==> config.mk <==
export PLATFORM = ihp-sg13g2
export DESIGN_NAME = hc_sr04_responder
export DESIGN_NICKNAME = d
export VERILOG_FILES = /design/src/rtl/hc_sr04_pkg.sv /design/src/rtl/hc_sr04_resp_timer.sv /design/src/rtl/hc_sr04_responder.sv
export SDC_FILE = /design/constraint.sdc
export NUM_CORES = 1
export LEC_CHECK = 0
export ABC_AREA = 1
export BUFFER_PORTS_ARGS = -buffer_cell sg13g2_buf_4
export CORE_ASPECT_RATIO = 0.75
export CORE_MARGIN = 25
export CORE_UTILIZATION = 45
export DETAILED_ROUTE_END_ITERATION = 12
export PLACE_DENSITY = 0.68
export SYNTH_ARGS = -nofsm -noshare
export SYNTH_HDL_FRONTEND = slang
export SYNTH_SLANG_ARGS = --single-unit
==> constraint.sdc <==
create_clock -name clk -period 2.4 [get_ports clk]
set_input_delay 0.36 -clock clk [delete_from_list [all_inputs] [get_ports clk]]
set_output_delay 0.36 -clock clk [all_outputs]
set_load 0.1 [all_outputs]
==> src/rtl/hc_sr04_pkg.sv <==
// Shared HC-SR04 definitions: responder state encodings and default protocol timing,
// common to the responder and the ranging controller.
package hc_sr04_pkg;

  typedef enum logic [2:0] {
    S_IDLE    = 3'd0,
    S_TRIG    = 3'd1,
    S_BURST   = 3'd2,
    S_ECHO    = 3'd3,
    S_HOLDOFF = 3'd4
  } resp_state_t;

  localparam int unsigned TRIG_MIN_US_DEF     = 10;
  localparam int unsigned BURST_US_DEF        = 200;
  localparam int unsigned ECHO_TIMEOUT_US_DEF = 38000;
  localparam int unsigned HOLDOFF_US_DEF      = 10000;
  localparam int unsigned US_PER_CM           = 58;

  function automatic int unsigned max4(input int unsigned a, input int unsigned b,
                                       input int unsigned c, input int unsigned d);
    int unsigned m;
    m = a;
    if (b > m) m = b;
    if (c > m) m = c;
    if (d > m) m = d;
    return m;
  endfunction

endpackage

==> src/rtl/hc_sr04_resp_timer.sv <==
// Saturating strobe-gated time counter with synchronous clear.
module hc_sr04_resp_timer #(
  parameter int unsigned DELAY_WIDTH = 8
) (
  input  logic                   clk,
  input  logic                   rst,
  input  logic                   clear,
  input  logic                   strobe,
  output logic [DELAY_WIDTH-1:0] count
);

  always_ff @(posedge clk or posedge rst) begin
    if (rst) begin
      count <= '0;
    end else if (clear) begin
      count <= '0;
    end else if (strobe && (count != '1)) begin
      count <= count + 1'b1;
    end
  end

endmodule

==> src/rtl/hc_sr04_responder.sv <==
// HC-SR04 sensor emulator: validates the trigger pulse, waits the burst delay,
// then drives echo for range_in strobe_sm units followed by a hold-off.
module hc_sr04_responder
  import hc_sr04_pkg::*;
#(
  parameter int unsigned TRIG_MIN_US     = TRIG_MIN_US_DEF,
  parameter int unsigned BURST_US        = BURST_US_DEF,
  parameter int unsigned ECHO_TIMEOUT_US = ECHO_TIMEOUT_US_DEF,
  parameter int unsigned HOLDOFF_US      = HOLDOFF_US_DEF,
  parameter int unsigned RANGE_WIDTH     = 16,
  parameter int unsigned DELAY_WIDTH     =
    $clog2(max4(TRIG_MIN_US, BURST_US, ECHO_TIMEOUT_US, HOLDOFF_US)) + 1
) (
  input  logic                   clk,
  input  logic                   rst,
  input  logic                   strobe_us,
  input  logic                   strobe_sm,
  input  logic                   trigger,
  input  logic [RANGE_WIDTH-1:0] range_in,
  output logic                   echo,
  output logic                   busy,
  output logic                   short_trig
);

  localparam logic [DELAY_WIDTH-1:0] TRIG_MIN_D = DELAY_WIDTH'(TRIG_MIN_US);
  localparam logic [DELAY_WIDTH-1:0] BURST_D    = DELAY_WIDTH'(BURST_US);
  localparam logic [DELAY_WIDTH-1:0] ECHO_TO_D  = DELAY_WIDTH'(ECHO_TIMEOUT_US);
  localparam logic [DELAY_WIDTH-1:0] HOLDOFF_D  = DELAY_WIDTH'(HOLDOFF_US);

  resp_state_t            state, next_state;
  logic [DELAY_WIDTH-1:0] delay;
  logic [RANGE_WIDTH-1:0] range_q;
  logic                   state_change;
  logic                   capture;
  logic                   short_det;

  // Clearing on the transition edge makes delay read 0 in the first cycle of every state.
  assign state_change = (next_state != state);

  hc_sr04_resp_timer #(
    .DELAY_WIDTH(DELAY_WIDTH)
  ) u_timer (
    .clk    (clk),
    .rst    (rst),
    .clear  (state_change),
    .strobe (strobe_us),
    .count  (delay)
  );

  always_ff @(posedge clk or posedge rst) begin
    if (rst) begin
      state <= S_IDLE;
    end else begin
      state <= next_state;
    end
  end

  always_comb begin
    next_state = state;
    capture    = 1'b0;
    short_det  = 1'b0;
    case (state)
      S_IDLE: begin
        if (trigger) next_state = S_TRIG;
      end
      S_TRIG: begin
        if (!trigger) begin
          if (delay >= TRIG_MIN_D) begin
            next_state = S_BURST;
            capture    = 1'b1;
          end else begin
            next_state = S_IDLE;
            short_det  = 1'b1;
          end
        end
      end
      S_BURST: begin
        if (delay == BURST_D) next_state = (range_q != '0) ? S_ECHO : S_HOLDOFF;
      end
      S_ECHO: begin
        // Timeout takes priority over a coincident final strobe_sm.
        if (delay == ECHO_TO_D) begin
          next_state = S_HOLDOFF;
        end else if (strobe_sm && (range_q == RANGE_WIDTH'(1))) begin
          next_state = S_HOLDOFF;
        end
      end
      S_HOLDOFF: begin
        if (delay == HOLDOFF_D) next_state = S_IDLE;
      end
      default: next_state = S_IDLE;
    endcase
  end

  always_comb begin
    echo = (state == S_ECHO);
    busy = (state != S_IDLE);
  end

  always_ff @(posedge clk or posedge rst) begin
    if (rst) begin
      range_q <= '0;
    end else if (capture) begin
      range_q <= range_in;
    end else if ((state == S_ECHO) && strobe_sm) begin
      range_q <= range_q - RANGE_WIDTH'(1);
    end
  end

  always_ff @(posedge clk or posedge rst) begin
    if (rst) begin
      short_trig <= 1'b0;
    end else begin
      short_trig <= short_det;
    end
  end

endmodule

Word-level counts from Yosys, hierarchy flattened. Cells that the tools add are included.

Add/sub/neg operators: 2. Multiplexer cells: 19. Reductions and logical operators: 8. Magnitude comparators: 1. Equal/unequal tests: 10.

Operators by type and width (count): 2-to-1 mux 17 bit (2); 2-to-1 mux 16 bit (2); 2-to-1 mux 3 bit (7); adder 17 x 1 -> 17 bit, second input constant (1); equality test 17 x 14 -> 1 bit, second input constant (1); equality test 17 x 16 -> 1 bit, second input constant (1); equality test 17 x 8 -> 1 bit, second input constant (1); >= comparator 17 x 4 -> 1 bit, second input constant (1); != test 17 bit, second input constant (1); equality test 16 x 1 -> 1 bit, second input constant (1); nonzero test 16 bit (1); subtractor 16 x 1 -> 16 bit, second input constant (1); case mux 3 bit (5 select lines) (1); equality test 3 x 2 -> 1 bit, second input constant (2); 2-to-1 mux 1 bit (6); nonzero test 2 bit (2); equality test 3 x 1 -> 1 bit, second input constant (1); equality test 3 bit, second input constant (1); logical AND 1 bit (3); logical NOT 3 bit (1); != test 3 bit (1); nonzero test 3 bit (1); 2-to-1 mux 2 bit (1).

Word-level logic and storage cells: 44. Register bits after elaboration: 37. Output and inout port bits: 3.

Depth between registers and ports, before layout. Gate-level depths: netlist (run 1).

Word-level depth: 7. Gate-level depth with buffers: 16. Gate-level depth less buffers: 16.

By module. Synthesis (run 1) repeated with hierarchy kept, for this count alone.

Cells, all modules: 351. Area, all modules: 4427.0 um^2.

By module, submodules not included: hc_sr04_responder (times used 1, area each 2634.4 um^2, seq. area each 979.8 um^2, cells an instance 215); hc_sr04_resp_timer (times used 1, area each 1792.6 um^2, seq. area each 832.8 um^2, cells an instance 136).

Worst setup path before layout (run 1). No wires, ideal clock.

Path type: reg-to-reg. Start: reg state[0]. End: reg u_timer.count[5]. Setup slack: 139 ps. Setup time: 120 ps. Cell stages (with the launch flop): 13. Data arrival time: 2142 ps. Cell sequence: dfrbpq_1 > inv_1 > nor3_1 > inv_1 > nor2_1 > nor2b_1 > nand2_1 > xnor2_1 > nor2_1 > buf_2 > buf_2 > nand3_1 > nand2_1.

Elaborated cells on any way between the ends: 15. Classes of those cells: 5 x eq/ne; 8 x mux; 2 x reduce/logical.

RTL lines: start, declared (RTL line hc_sr04_responder.sv:30) `resp_state_t state, next_state;`; start signal, assigned (RTL line hc_sr04_responder.sv:54) `state <= next_state;`; equality test 3 x 2 -> 1 bit *; via echo (RTL line hc_sr04_responder.sv:20) `output logic echo,`; case mux 3 bit (5 select lines) * (RTL line hc_sr04_responder.sv:62) `case (state)`; via next_state[0] (RTL line hc_sr04_responder.sv:30); != test 3 bit * (RTL line hc_sr04_responder.sv:38) `assign state_change = (next_state != state);`; 2-to-1 mux 17 bit or nonzero test 2 bit (tied branches); end signal, assigned (RTL line hc_sr04_resp_timer.sv:18) `count <= count + 1'b1;`; end, declared (RTL line hc_sr04_resp_timer.sv:9) `output logic [DELAY_WIDTH-1:0] count`.

The timed path passes the listed nets; every way through them passes the cells marked *. A chain may end at the register's enable or synchronous reset.

Worst setup path in the final report (run 1).
Start: reg u_timer.count[1]. End: reg u_timer.count[5].

Cells in the longest elaborated chain, start to end: 6. Elaborated cells on any way between the ends: 17. Classes of those cells: 1 x add/sub; 1 x order compare; 5 x eq/ne; 8 x mux; 2 x reduce/logical.

RTL lines: >= comparator 17 x 4 -> 1 bit (RTL line hc_sr04_responder.sv:68) `if (delay >= TRIG_MIN_D) begin`; 2-to-1 mux 2 bit (RTL line hc_sr04_responder.sv:68); 2-to-1 mux 3 bit (RTL line hc_sr04_responder.sv:67) `if (!trigger) begin`; case mux 3 bit (5 select lines) (RTL line hc_sr04_responder.sv:62); != test 3 bit (RTL line hc_sr04_responder.sv:38); 2-to-1 mux 17 bit or nonzero test 2 bit (tied branches).

Parallel ways exist; a longest one is shown, timed or not. The select of a mux whose other input is x is not followed.

==> results of run 1 <==
-- worst max-delay path by stage --
stage | from | end | slack [ns]
after floorplan | state[0] | u_timer.count[5] | 0.14
after global placement | u_timer.count[5] | u_timer.count[0] | 0.42
after detailed placement | u_timer.count[5] | u_timer.count[0] | 0.28
after CTS | u_timer.count[1] | u_timer.count[5] | 0.28
after global routing | u_timer.count[1] | u_timer.count[0] | 0.009
final | u_timer.count[1] | u_timer.count[5] | 0.29
-- cells by family (layout without fill, tap and decap cells) --
logic type	after synthesis	after routing	synth area share, %
and+or+nand+nor	193	193	38.75
DFF	37	37	42.59
buffers and inverters	54	100	8.057
xor gates and xnor gates	10	10	3.410
AOI/OAI and AO/OA	32	32	7.200
-- power by group through the flow --
stage / Sequential (mW) / Clock [mW] / Combinational [mW]
6_report: 1.12 / 0.283 / 0.631
3_3_place_gp: 1.13 / 0 / 0.618
2_1_floorplan: 1.12 / 0 / 0.456
3_5_place_dp: 1.13 / 0 / 0.628
4_1_cts: 1.12 / 0.294 / 0.632
5_1_grt: 1.14 / 0.320 / 0.704
-- layer usage --
metal / GRT usage, % / share of wire [%]
Metal2: 11.17 / 46
Metal4: 0.06324 / 1.9
Metal5: 0 / 0.15
Metal3: 9.738 / 52
-- cells in the mapped netlist (all sizes together) --
cell / instances
nand2: 61
inv: 45
nor2: 45
nand3: 38
dfrbpq: 37
nor3: 15
nand4: 14
o21ai: 13
a21oi: 12
buf: 9
xnor2: 9
nor2b: 8
nand3b: 6
a22oi: 5
a21o: 2
and3: 2
nor4: 2
and2: 1
nand2b: 1
xor2: 1
-- flip-flops by register name (all words and copies together), names as in the netlist --
signal         flops
range_q           16
short_trig         1
state              3
u_timer.count     17
-- final cells by class --
| type | instances | area [sq um] | share of cell area [%] |
|---|---|---|---|
| Multi-Input combinational cell | 235 | 2101 | 43.88 |
| Sequential cell | 37 | 1813 | 37.86 |
| Timing Repair Buffer | 43 | 479.0 | 10.00 |
| Inverter | 45 | 248.6 | 5.191 |
| Clock buffer | 9 | 130.6 | 2.728 |
| Clock inverter | 3 | 16.33 | 0.3410 |
-- cell usage in the layout (no fill, tap or decap), drive strengths merged, types with 5 or more instances in the layout --
cell	count
a22oi	5
nand4	14
nand2	61
buf	52
nand3	38
a21oi	12
nor2	45
nand3b	6
inv	48
dfrbpq	37
xnor2	9
o21ai	13
nor3	15
nor2b	8
-- worst min-delay path: cells and delay by family --
family	cells	cell delay (ns)
AOI/OAI and AO/OA	1	0.04
buffers and inverters	2	0.09
-- per-stage QoR --
| step | utilization (%) | setup WS (ns) | hold WS, ns | cell area, sq um |
|---|---|---|---|---|
| after floorplan | - | 0.1386 | 0.2886 | 4257 |
| after global routing | 53.93 | 0.009240 | 0.2830 | 4788 |
| final | 53.93 | 0.2879 | 0.2953 | 4788 |
| after global placement | 52.28 | 0.4169 | 0.3041 | 4641 |
| after CTS | 53.93 | 0.2783 | 0.2864 | 4788 |
| after detailed placement | 52.28 | 0.2834 | 0.3081 | 4641 |
==> run_results.csv, run 1 <==
group,metric,value,unit
outcome,outcome,"finished clean",
routing,post_drt_via_cell_ratio,5.906,
cells_and_area,finalNonFillerCells,372,
critical_path,path_depth,11,
place,dp_cells,360,
critical_path,cp_slowest_cell,"nand3_1",
timing,rsz0062_at_grt,"false",
routing,metal4RoutedLength,150,um
die,dieHeight,134.2,um
die,dieArea,21790,sq um
critical_path,cp-start-kind,"flop",
clock_network,cts.sinks,37,
global_routing,grt_start_max_net_pins,9,
critical_path,rrSetupSlack,0.29,ns
cells_and_area,drive_gt1_share,10.75,%
clock_network,cts_root_buf,"buf_4",
clock_network,cts_resized,0,
global_routing,antenna_found_initial,0,
cells_and_area,diodes,0,
routing,route.vias.total,2197,
critical_path,critPathMaxStageDelay,0.26,ns
critical_path,required,2.50,ns
clock_network,cts_hold_buf,0,
clock_network,cts.clk_slew.worst_paths,0.04,ns
power,p_switching,0.6239,mW
logic_synthesis,synth_area_leader_cell,"dfrbpq_1",
logic_synthesis,syn_avg_cell_area,13.06,sq um
min_path,worstHoldPathType,"input port to flop",
die,n_tap_cell,0,
critical_path,cp_num_buf_inv,1,
global_routing,overflow,0,
power,total_power,2.035,mW
cells_and_area,layout.nets,392,
min_path,hold_path_startpoint,"range_in[0]",
clock_network,cts_max_path_buffers,2,
critical_path,critPathCaptureType,"flop",
die,die_w,162.3,um
timing,setup_violations,0,
critical_path,r2r_end,"u_timer.count[5]",
clock_network,clk-insertion-delay-late,0.22,ns
timing,min_period,2.112,ns
power,seq_power_share,55.1,%
logic_synthesis,syn_inst,326,
timing,max_slew_margin,86.05,%
logic_synthesis,synthTopCellsByArea,"dfrbpq_1 (43%), nand2_1 (10%), nand3_1 (8.1%)",
critical_path,path_cells,"nand2_2 > nor3_2 > nand4_1 > nor3_2 > nand4_1 > nor3_2 > nand3_1 > nand2_2 > buf_1 > nand3_1 > nand2_1",
place,io_buffers,23,
critical_path,cp_data_arrival_time,2.21,ns
place,place_hpwl,6273,um
power,powerDensity,424.9,nW/um^2
critical_path,cp_max_fo,8,
logic_synthesis,netlist_area,4257,sq um
critical_path,r2r-start,"u_timer.count[1]",
timing,max_freq,473.5,MHz
logic_synthesis,synth_nets,347,
power,vdd.ir_drop.worst,7072,uV
global_routing,grt_pass1_vias,2320,
die,core,8878,sq um
place,gp_congestion,0.4863,
routing,route.metal3.wl,4068,um
cells_and_area,fillers,553,
routing,wl_metal2,3661,um
logic_synthesis,yosysSeqAreaShare,42.59,%
die,io_pins,24,
global_routing,grt_pass1_wl,13010,um
timing,drv_fanout,0,
routing,first_pass_iters,4,
critical_path,crit_family,"simple AND/OR/NAND/NOR gates",
routing,routed_wl,7892,um
timing,worstMarginPinSlew,0.3498,ns
logic_synthesis,post-synth-top-area-fraction,42.59,%
routing,drt_iter0_markers,111,
clock_network,cts-buffers-inserted,9,
timing,timing.final.crit_share,88.01,%
die,initial_core_util,47.95,%
logic_synthesis,synth_cell_types,27,
routing,ant_nets,0,
power,netSwitchingFraction,30.66,%
cells_and_area,areaGrowthSynthToFinish,12.49,%
timing,finalHoldViolations,0,
min_path,min_path_cells,3,
timing,drv_slew,0,
power,comb_power_share,31.0,%
timing,finalSetupTns,0,ns
routing,drc,0,
logic_synthesis,yosysWarnings,1,
clock_network,cts_tree,"built",
power,p_int,1.410,mW
job,maxCapViolations,0,
die,rows,21,
clock_network,htree_levels,3,
routing,wire_per_inst,21.22,um
power,p_leak,268.5,nW
power,p_clk_share,13.9,%
global_routing,grtUsageTotal,5.212,%
logic_synthesis,ys_ff_latch,37,
critical_path,cpMostUsedCell,"nor3_2",
critical_path,setup.worst_path.class,"flop to flop",
critical_path,r2r_cells,11,
timing,skew,0.005608,ns
min_path,whs_endpoint,"range_q[0]",
clock_network,cts_setup_buffers,0,
Power figures use the tool's default switching activity.
==> run 2, diff against run 1 <==
--- a/config.mk
+++ b/config.mk
@@ -11,7 +11,9 @@
 export CORE_MARGIN = 25
 export CORE_UTILIZATION = 45
 export DETAILED_ROUTE_END_ITERATION = 12
+export GPL_TIMING_DRIVEN = 0
 export PLACE_DENSITY = 0.68
 export SYNTH_ARGS = -nofsm -noshare
 export SYNTH_HDL_FRONTEND = slang
+export SYNTH_HIERARCHICAL = 1
 export SYNTH_SLANG_ARGS = --single-unit
==> run 2 against run 1 <==
Clock power up 4%. Synthesized cell count rose by 7.7%. Worst setup slack lost 0.055 ns. First-iteration DRC count is 24% higher. Clock-buffer cell count is the same. Fmax down 2.6%. Final cell count grew 9.4%. Routed wire length is 10% higher. Via count increased by 6.3%.
==> run_results.csv, run 2 <==
group,metric,value,unit
routing,drc,0,
timing,drv_fanout,0,
cells_and_area,drive_gt1_share,15.97,%
timing,layout_setup_ws,0.2325,ns
job,maxCapViolations,0,
clock_network,htree_levels,3,
cells_and_area,post-route-util,53.62,%
power,powerDensity,419.5,nW/um^2
cells_and_area,layout_commonest_cell,"nand2_1",
clock_network,cts.sinks,37,
logic_synthesis,synth_nets,372,
cells_and_area,reg_top3,"u_timer/count (17), range_q (16), state (3)",
logic_synthesis,synth_area_leader_cell,"dfrbpq_1",
routing,routed_wl,8693,um
die,rows,22,
logic_synthesis,synthFlopType,"dfrbpq_1",
routing,post_drt_via_cell_ratio,5.737,
critical_path,setup.worst_path.class,"flop to flop",
timing,finalSetupTns,0,ns
logic_synthesis,syn_inst,351,
critical_path,r2r_cells,14,
cells_and_area,final_cell_mix,"nand2_1 (85), inv_1 (42), nand3_1 (41)",
global_routing,antenna_found_initial,0,
cells_and_area,diodes,0,
critical_path,cp_max_fo,8,
timing,max_freq,461.4,MHz
cells_and_area,areaGrowthSynthToFinish,14.59,%
outcome,outcome,"finished clean",
logic_synthesis,yosysWarnings,4,
cells_and_area,multi_input_area,2288,sq um
logic_synthesis,synth_compound_area_share,6.637,%
routing,drt_iter0_markers,138,
die,die_w,164.5,um
routing,wire_per_inst,21.36,um
timing,timing.final.crit_share,90.31,%
critical_path,r2r-start,"u_timer/count[0]",
global_routing,grtUsageTotal,5.628,%
cells_and_area,largest_reg_flops,17,
die,initial_core_util,46.80,%
logic_synthesis,yosysMostFrequentCell,"nand2_1",
logic_synthesis,synth_xor_area_share,1.312,%
routing,first_pass_iters,4,
clock_network,cts_max_path_buffers,2,
power,vdd.ir_drop.worst,8248,uV
logic_synthesis,yosys-top-cells-count,"nand2_1 (85), nand3_1 (41), nor2_1 (40)",
clock_network,cts.clk_slew.worst_paths,0.04,ns
routing,ant_nets,0,
logic_synthesis,syn_avg_cell_area,12.61,sq um
logic_synthesis,ys_ff_latch,37,
power,p_leak,294.8,nW
timing,max_slew_margin,90.47,%
logic_synthesis,synthMuxAreaShare,0,%
routing,metal4RoutedLength,196,um
routing,route.metal3.wl,4440,um
place,place_hpwl,6758,um
routing,wl_metal2,4056,um
global_routing,grt_pass1_vias,2355,
place,gp_congestion,0.4998,
timing,skew,0.007953,ns
cells_and_area,fillers,563,
logic_synthesis,synth_comb_area_leader,"simple AND/OR/NAND/NOR gates",
critical_path,cp_data_arrival_time,2.28,ns
critical_path,r2r_end,"u_timer/count[1]",
global_routing,grt_pass1_wl,14030,um
logic_synthesis,post-synth-top-area-fraction,40.94,%
logic_synthesis,netlist_area,4427,sq um
die,n_tap_cell,0,
global_routing,grt_start_max_net_pins,9,
die,core,9460,sq um
cells_and_area,layout.nets,427,
critical_path,rrSetupSlack,0.23,ns
timing,finalHoldViolations,0,
timing,setup_violations,0,
critical_path,startpoint,"u_timer/count[0]",
clock_network,clk-insertion-delay-late,0.23,ns
place,io_buffers,23,
logic_synthesis,synthTopCellsByArea,"dfrbpq_1 (41%), nand2_1 (14%), nand3_1 (8.4%)",
timing,min_period,2.167,ns
logic_synthesis,synth_cell_types,27,
die,io_pins,24,
timing,rsz0062_at_grt,"false",
logic_synthesis,yosysSeqAreaShare,40.94,%
critical_path,critPathCaptureType,"flop",
cells_and_area,regArea,1813,sq um
timing,worstMarginPinSlew,0.2389,ns
die,dieArea,22360,sq um
critical_path,cp-start-kind,"flop",
clock_network,cts_root_buf,"buf_4",
clock_network,cts-buffers-inserted,9,
min_path,worstHoldPathType,"input port to flop",
critical_path,critical_path.endpoint,"u_timer/count[1]",
place,dp_slack,0.01293,ns
die,dieHeight,135.9,um
clock_network,cts_tree,"built",
routing,route.vias.total,2335,
cells_and_area,regMostFlops,"u_timer/count",
timing,drv_slew,0,
critical_path,required,2.51,ns
logic_synthesis,synth-simple-area-share,43.73,%
global_routing,overflow,0,
run 2: cells by family (layout without fill, tap and decap cells):
group           after synthesis  in the layout
simple gates                229            229
buf+inv                      50            106
flops                        37             37
compound gates               31             31
xor+xnor                      4              4
run 2: repair_timing:
action,CTS,global route
endpoints found under the setup margin,0,9
setup buffers,0,7
hold buffers,0,0
gates resized for setup,0,4
run 2: stage by stage:
step	instances	cell area (sq um)	power (mW)	hold slack [ns]
final	407	5073	2.128	0.2909
after global routing	407	5073	2.252	0.2674
after CTS	400	5010	2.116	0.2840
after detailed placement	388	4863	1.823	0.3143
after global placement	374	4761	1.778	0.3120
after floorplan	351	4427	1.612	0.2804
run 2: worst min-delay path by stage:
stage | start | cells after the start | slack, ns | end
CTS | range_in[14] | 3 | 0.28 | range_q[14]
global placement | u_timer/count[16] | 2 | 0.31 | u_timer/count[16]
finish | range_in[14] | 3 | 0.29 | range_q[14]
detailed placement | range_q[15] | 2 | 0.31 | range_q[15]
global route | range_in[14] | 3 | 0.27 | range_q[14]
floorplan | u_timer/count[16] | 2 | 0.28 | u_timer/count[16]
run 2: cell type report:
| class | instances | share of cell area [%] |
|---|---|---|
| Clock buffer | 9 | 2.575 |
| Multi-Input combinational cell | 264 | 45.10 |
| Inverter | 42 | 4.614 |
| Timing Repair Buffer | 44 | 9.835 |
| Clock inverter | 3 | 0.3219 |
| Buffer | 8 | 1.824 |
| Sequential cell | 37 | 35.73 |
run 2: where the power goes:
part	switching, mW	internal, mW
Clock	0.153	0.141
Sequential	0.0897	1.04
Combinational	0.447	0.256
run 2: worst max-delay path, cell delays in order (launching register included):
cell and delay, ns:
dfrbpq_1 0.26, nand2_2 0.10, nor3_2 0.14, nand4_1 0.12
buf_2 0.12, nor3_2 0.13, nand4_1 0.22, nor3_2 0.17
nand4_1 0.20, nand2_2 0.10, nand2_2 0.11, buf_4 0.11
buf_1 0.15, nand2_1 0.06, nand2_1 0.05
run 2: metal layers:
layer,global-route usage (%),share of wire (%)
Metal4,0,2.3
Metal2,11.94,47
Metal5,0,0
Metal3,10.65,51
==> run 3, diff against run 2 <==
--- a/config.mk
+++ b/config.mk
@@ -5,14 +5,14 @@
 export SDC_FILE = /design/constraint.sdc
 export NUM_CORES = 1
 export LEC_CHECK = 0
-export ABC_AREA = 1
+export ABC_AREA = 0
 export BUFFER_PORTS_ARGS = -buffer_cell sg13g2_buf_4
 export CORE_ASPECT_RATIO = 0.75
 export CORE_MARGIN = 25
 export CORE_UTILIZATION = 45
 export DETAILED_ROUTE_END_ITERATION = 12
 export GPL_TIMING_DRIVEN = 0
-export PLACE_DENSITY = 0.68
+export PLACE_DENSITY = 0.69
 export SYNTH_ARGS = -nofsm -noshare
 export SYNTH_HDL_FRONTEND = slang
 export SYNTH_HIERARCHICAL = 1
==> run 3 against run 2 <==
First-iteration DRC count shrank 51%. Cell area decreased by 12%. Non-clock buffer count shrank 16.
==> run_results.csv, run 3 <==
group,metric,value,unit
job,maxCapViolations,0,
cells_and_area,multi_input_area,1974,sq um
cells_and_area,final_cell_mix,"dfrbpq_1 (37), buf_4 (33), o21ai_1 (29)",
routing,post_drt_via_cell_ratio,6.218,
cells_and_area,areaGrowthSynthToFinish,13.88,%
die,initial_core_util,46.09,%
clock_network,clk-insertion-delay-late,0.23,ns
logic_synthesis,synthFlopType,"dfrbpq_1",
cells_and_area,fillers,496,
clock_network,htree_levels,3,
cells_and_area,largest_reg_flops,17,
critical_path,cp-start-kind,"flop",
power,powerDensity,266.3,nW/um^2
die,io_pins,24,
timing,rsz0062_at_grt,"false",
die,die_w,158.0,um
cells_and_area,layout_commonest_cell,"dfrbpq_1",
logic_synthesis,syn_avg_cell_area,15.19,sq um
place,dp_cells,291,
timing,worstMarginPinSlew,0.3349,ns
timing,finalSetupTns,0,ns
logic_synthesis,yosysSeqAreaShare,46.08,%
logic_synthesis,netlist_area,3934,sq um
clock_network,cts.clk_slew.worst_paths,0.04,ns
clock_network,cts_setup_buffers,0,
cells_and_area,layout.nets,323,
timing,drv_fanout,0,
timing,max_freq,564.8,MHz
cells_and_area,drive_gt1_share,15.84,%
logic_synthesis,synth_nets,280,
critical_path,critPathCaptureType,"flop",
timing,skew,0.004102,ns
critical_path,cp_max_fo,8,
global_routing,grt_pass1_vias,1960,
logic_synthesis,post-synth-top-area-fraction,46.08,%
clock_network,cts_resized,0,
die,dieHeight,131.0,um
die,rows,21,
timing,drv_slew,0,
timing,setup_violations,0,
routing,wl_metal2,3568,um
routing,first_pass_iters,7,
logic_synthesis,syn_inst,259,
die,dieArea,20690,sq um
cells_and_area,finalNonFillerCells,303,
power,vdd.ir_drop.worst,3595,uV
logic_synthesis,yosysWarnings,4,
clock_network,cts_max_path_buffers,2,
critical_path,required,2.50,ns
timing,finalHoldViolations,0,
cells_and_area,regMostFlops,"u_timer/count",
routing,drt_iter0_markers,67,
critical_path,cp_data_arrival_time,1.87,ns
outcome,outcome,"finished clean",
clock_network,cts-buffers-inserted,9,
clock_network,cts.sinks,37,
global_routing,grtUsageTotal,4.976,%
clock_network,cts_root_buf,"buf_4",
routing,routed_wl,7173,um
timing,max_slew_margin,86.64,%
logic_synthesis,synthTopCellsByArea,"dfrbpq_1 (46%), o21ai_1 (6.7%), nor2_1 (4.6%)",
logic_synthesis,yosysMostFrequentCell,"dfrbpq_1",
global_routing,antenna_found_initial,0,
clock_network,cts_tree,"built",
critical_path,setup.worst_path.class,"flop to flop",
routing,ant_nets,0,
die,core,8535,sq um
timing,timing.final.crit_share,73.77,%
global_routing,grt_start_max_net_pins,9,
place,gp_congestion,0.4495,
global_routing,grt_pass1_wl,11640,um
logic_synthesis,yosys-top-cells-count,"dfrbpq_1 (37), o21ai_1 (29), nor2_1 (25)",
power,p_leak,272.8,nW
logic_synthesis,synth_cell_types,32,
clock_network,cts_hold_buf,0,
routing,route.vias.total,1884,
routing,metal4RoutedLength,203,um
place,io_buffers,23,
cells_and_area,diodes,0,
routing,wire_per_inst,23.67,um
logic_synthesis,ys_ff_latch,37,
routing,drc,0,
routing,route.metal3.wl,3401,um
global_routing,overflow,0,
place,place_hpwl,5644,um
cells_and_area,reg_top3,"u_timer/count (17), range_q (16), state (3)",
min_path,worstHoldPathType,"input port to flop",
logic_synthesis,synth_area_leader_cell,"dfrbpq_1",
timing,min_period,1.771,ns
cells_and_area,regArea,1813,sq um
die,n_tap_cell,0,
## run 3: worst max-delay path, cell delays in order (launching register included)
cell and delay [ns]:
dfrbpq_1 0.23, nor4_1 0.22, and3_1 0.23, a21oi_1 0.19, a21oi_1 0.12, nand4_1 0.13
dlygate4sd1_1 0.22, buf_1 0.17, nor3_1 0.13
## run 3: cell type report
cell class | instances | area share [%]
Buffer | 4 | 0.9721
Clock buffer | 9 | 2.916
Clock inverter | 3 | 0.3645
Inverter | 19 | 2.309
Multi-Input combinational cell | 199 | 44.07
Sequential cell | 37 | 40.46
Timing Repair Buffer | 32 | 8.910
## run 3: worst paths after layout
| kind | slack, ns | endpoint | depth (start not counted) | startpoint |
|---|---|---|---|---|
| min in group asynchronous | 0.37 | u_timer/count[7] | 2 | rst |
| setup / recovery | 0.63 | u_timer/count[9] | 8 | u_timer/count[9] |
| hold reg to reg | 0.31 | range_q[5] | 2 | range_q[5] |
| max in group asynchronous | 1.57 | range_q[10] | 4 | rst |
| hold / removal | 0.29 | range_q[11] | 3 | range_in[11] |
| setup reg to reg | 0.63 | u_timer/count[9] | 8 | u_timer/count[9] |
## run 3: logic make-up after synthesis
family                    Yosys count  synth area share, %
and+or+nand+nor                   137                34.32
AOI/OAI and AO/OA                  56                13.65
DFF                                37                46.08
buffers and inverters              23                3.736
xor gates and xnor gates            6                2.214
## run 3: report_power, final
group,switching [mW],internal [mW]
registers,0.00723,0.838
clock network,0.146,0.141
logic,0.0332,0.0272
## run 3: layer usage
| metal | up-vias | part of all wire, % | GRT usage (%) |
|---|---|---|---|
| Metal4 | 0 | 2.8 | 0 |
| Metal2 | 819 | 50 | 11.27 |
| Metal3 | 34 | 47 | 8.837 |
| Metal5 | - | 0 | 0 |
| Metal1 | 1031 | - | - |
## run 3: stage by stage
step | setup slack (ns) | hold slack [ns] | util, % | area (sq um) | power, mW
final | 0.6294 | 0.2851 | 52.49 | 4480 | 1.193
after global routing | 0.3944 | 0.2587 | 52.49 | 4480 | 1.230
after CTS | 0.6326 | 0.2764 | 52.49 | 4480 | 1.201
after detailed placement | 0.6554 | 0.3020 | 50.77 | 4333 | 0.9160
after global placement | 0.7006 | 0.2960 | 50.00 | 4267 | 0.9125
after floorplan | 0.8396 | 0.2779 | - | 3934 | 0.8828
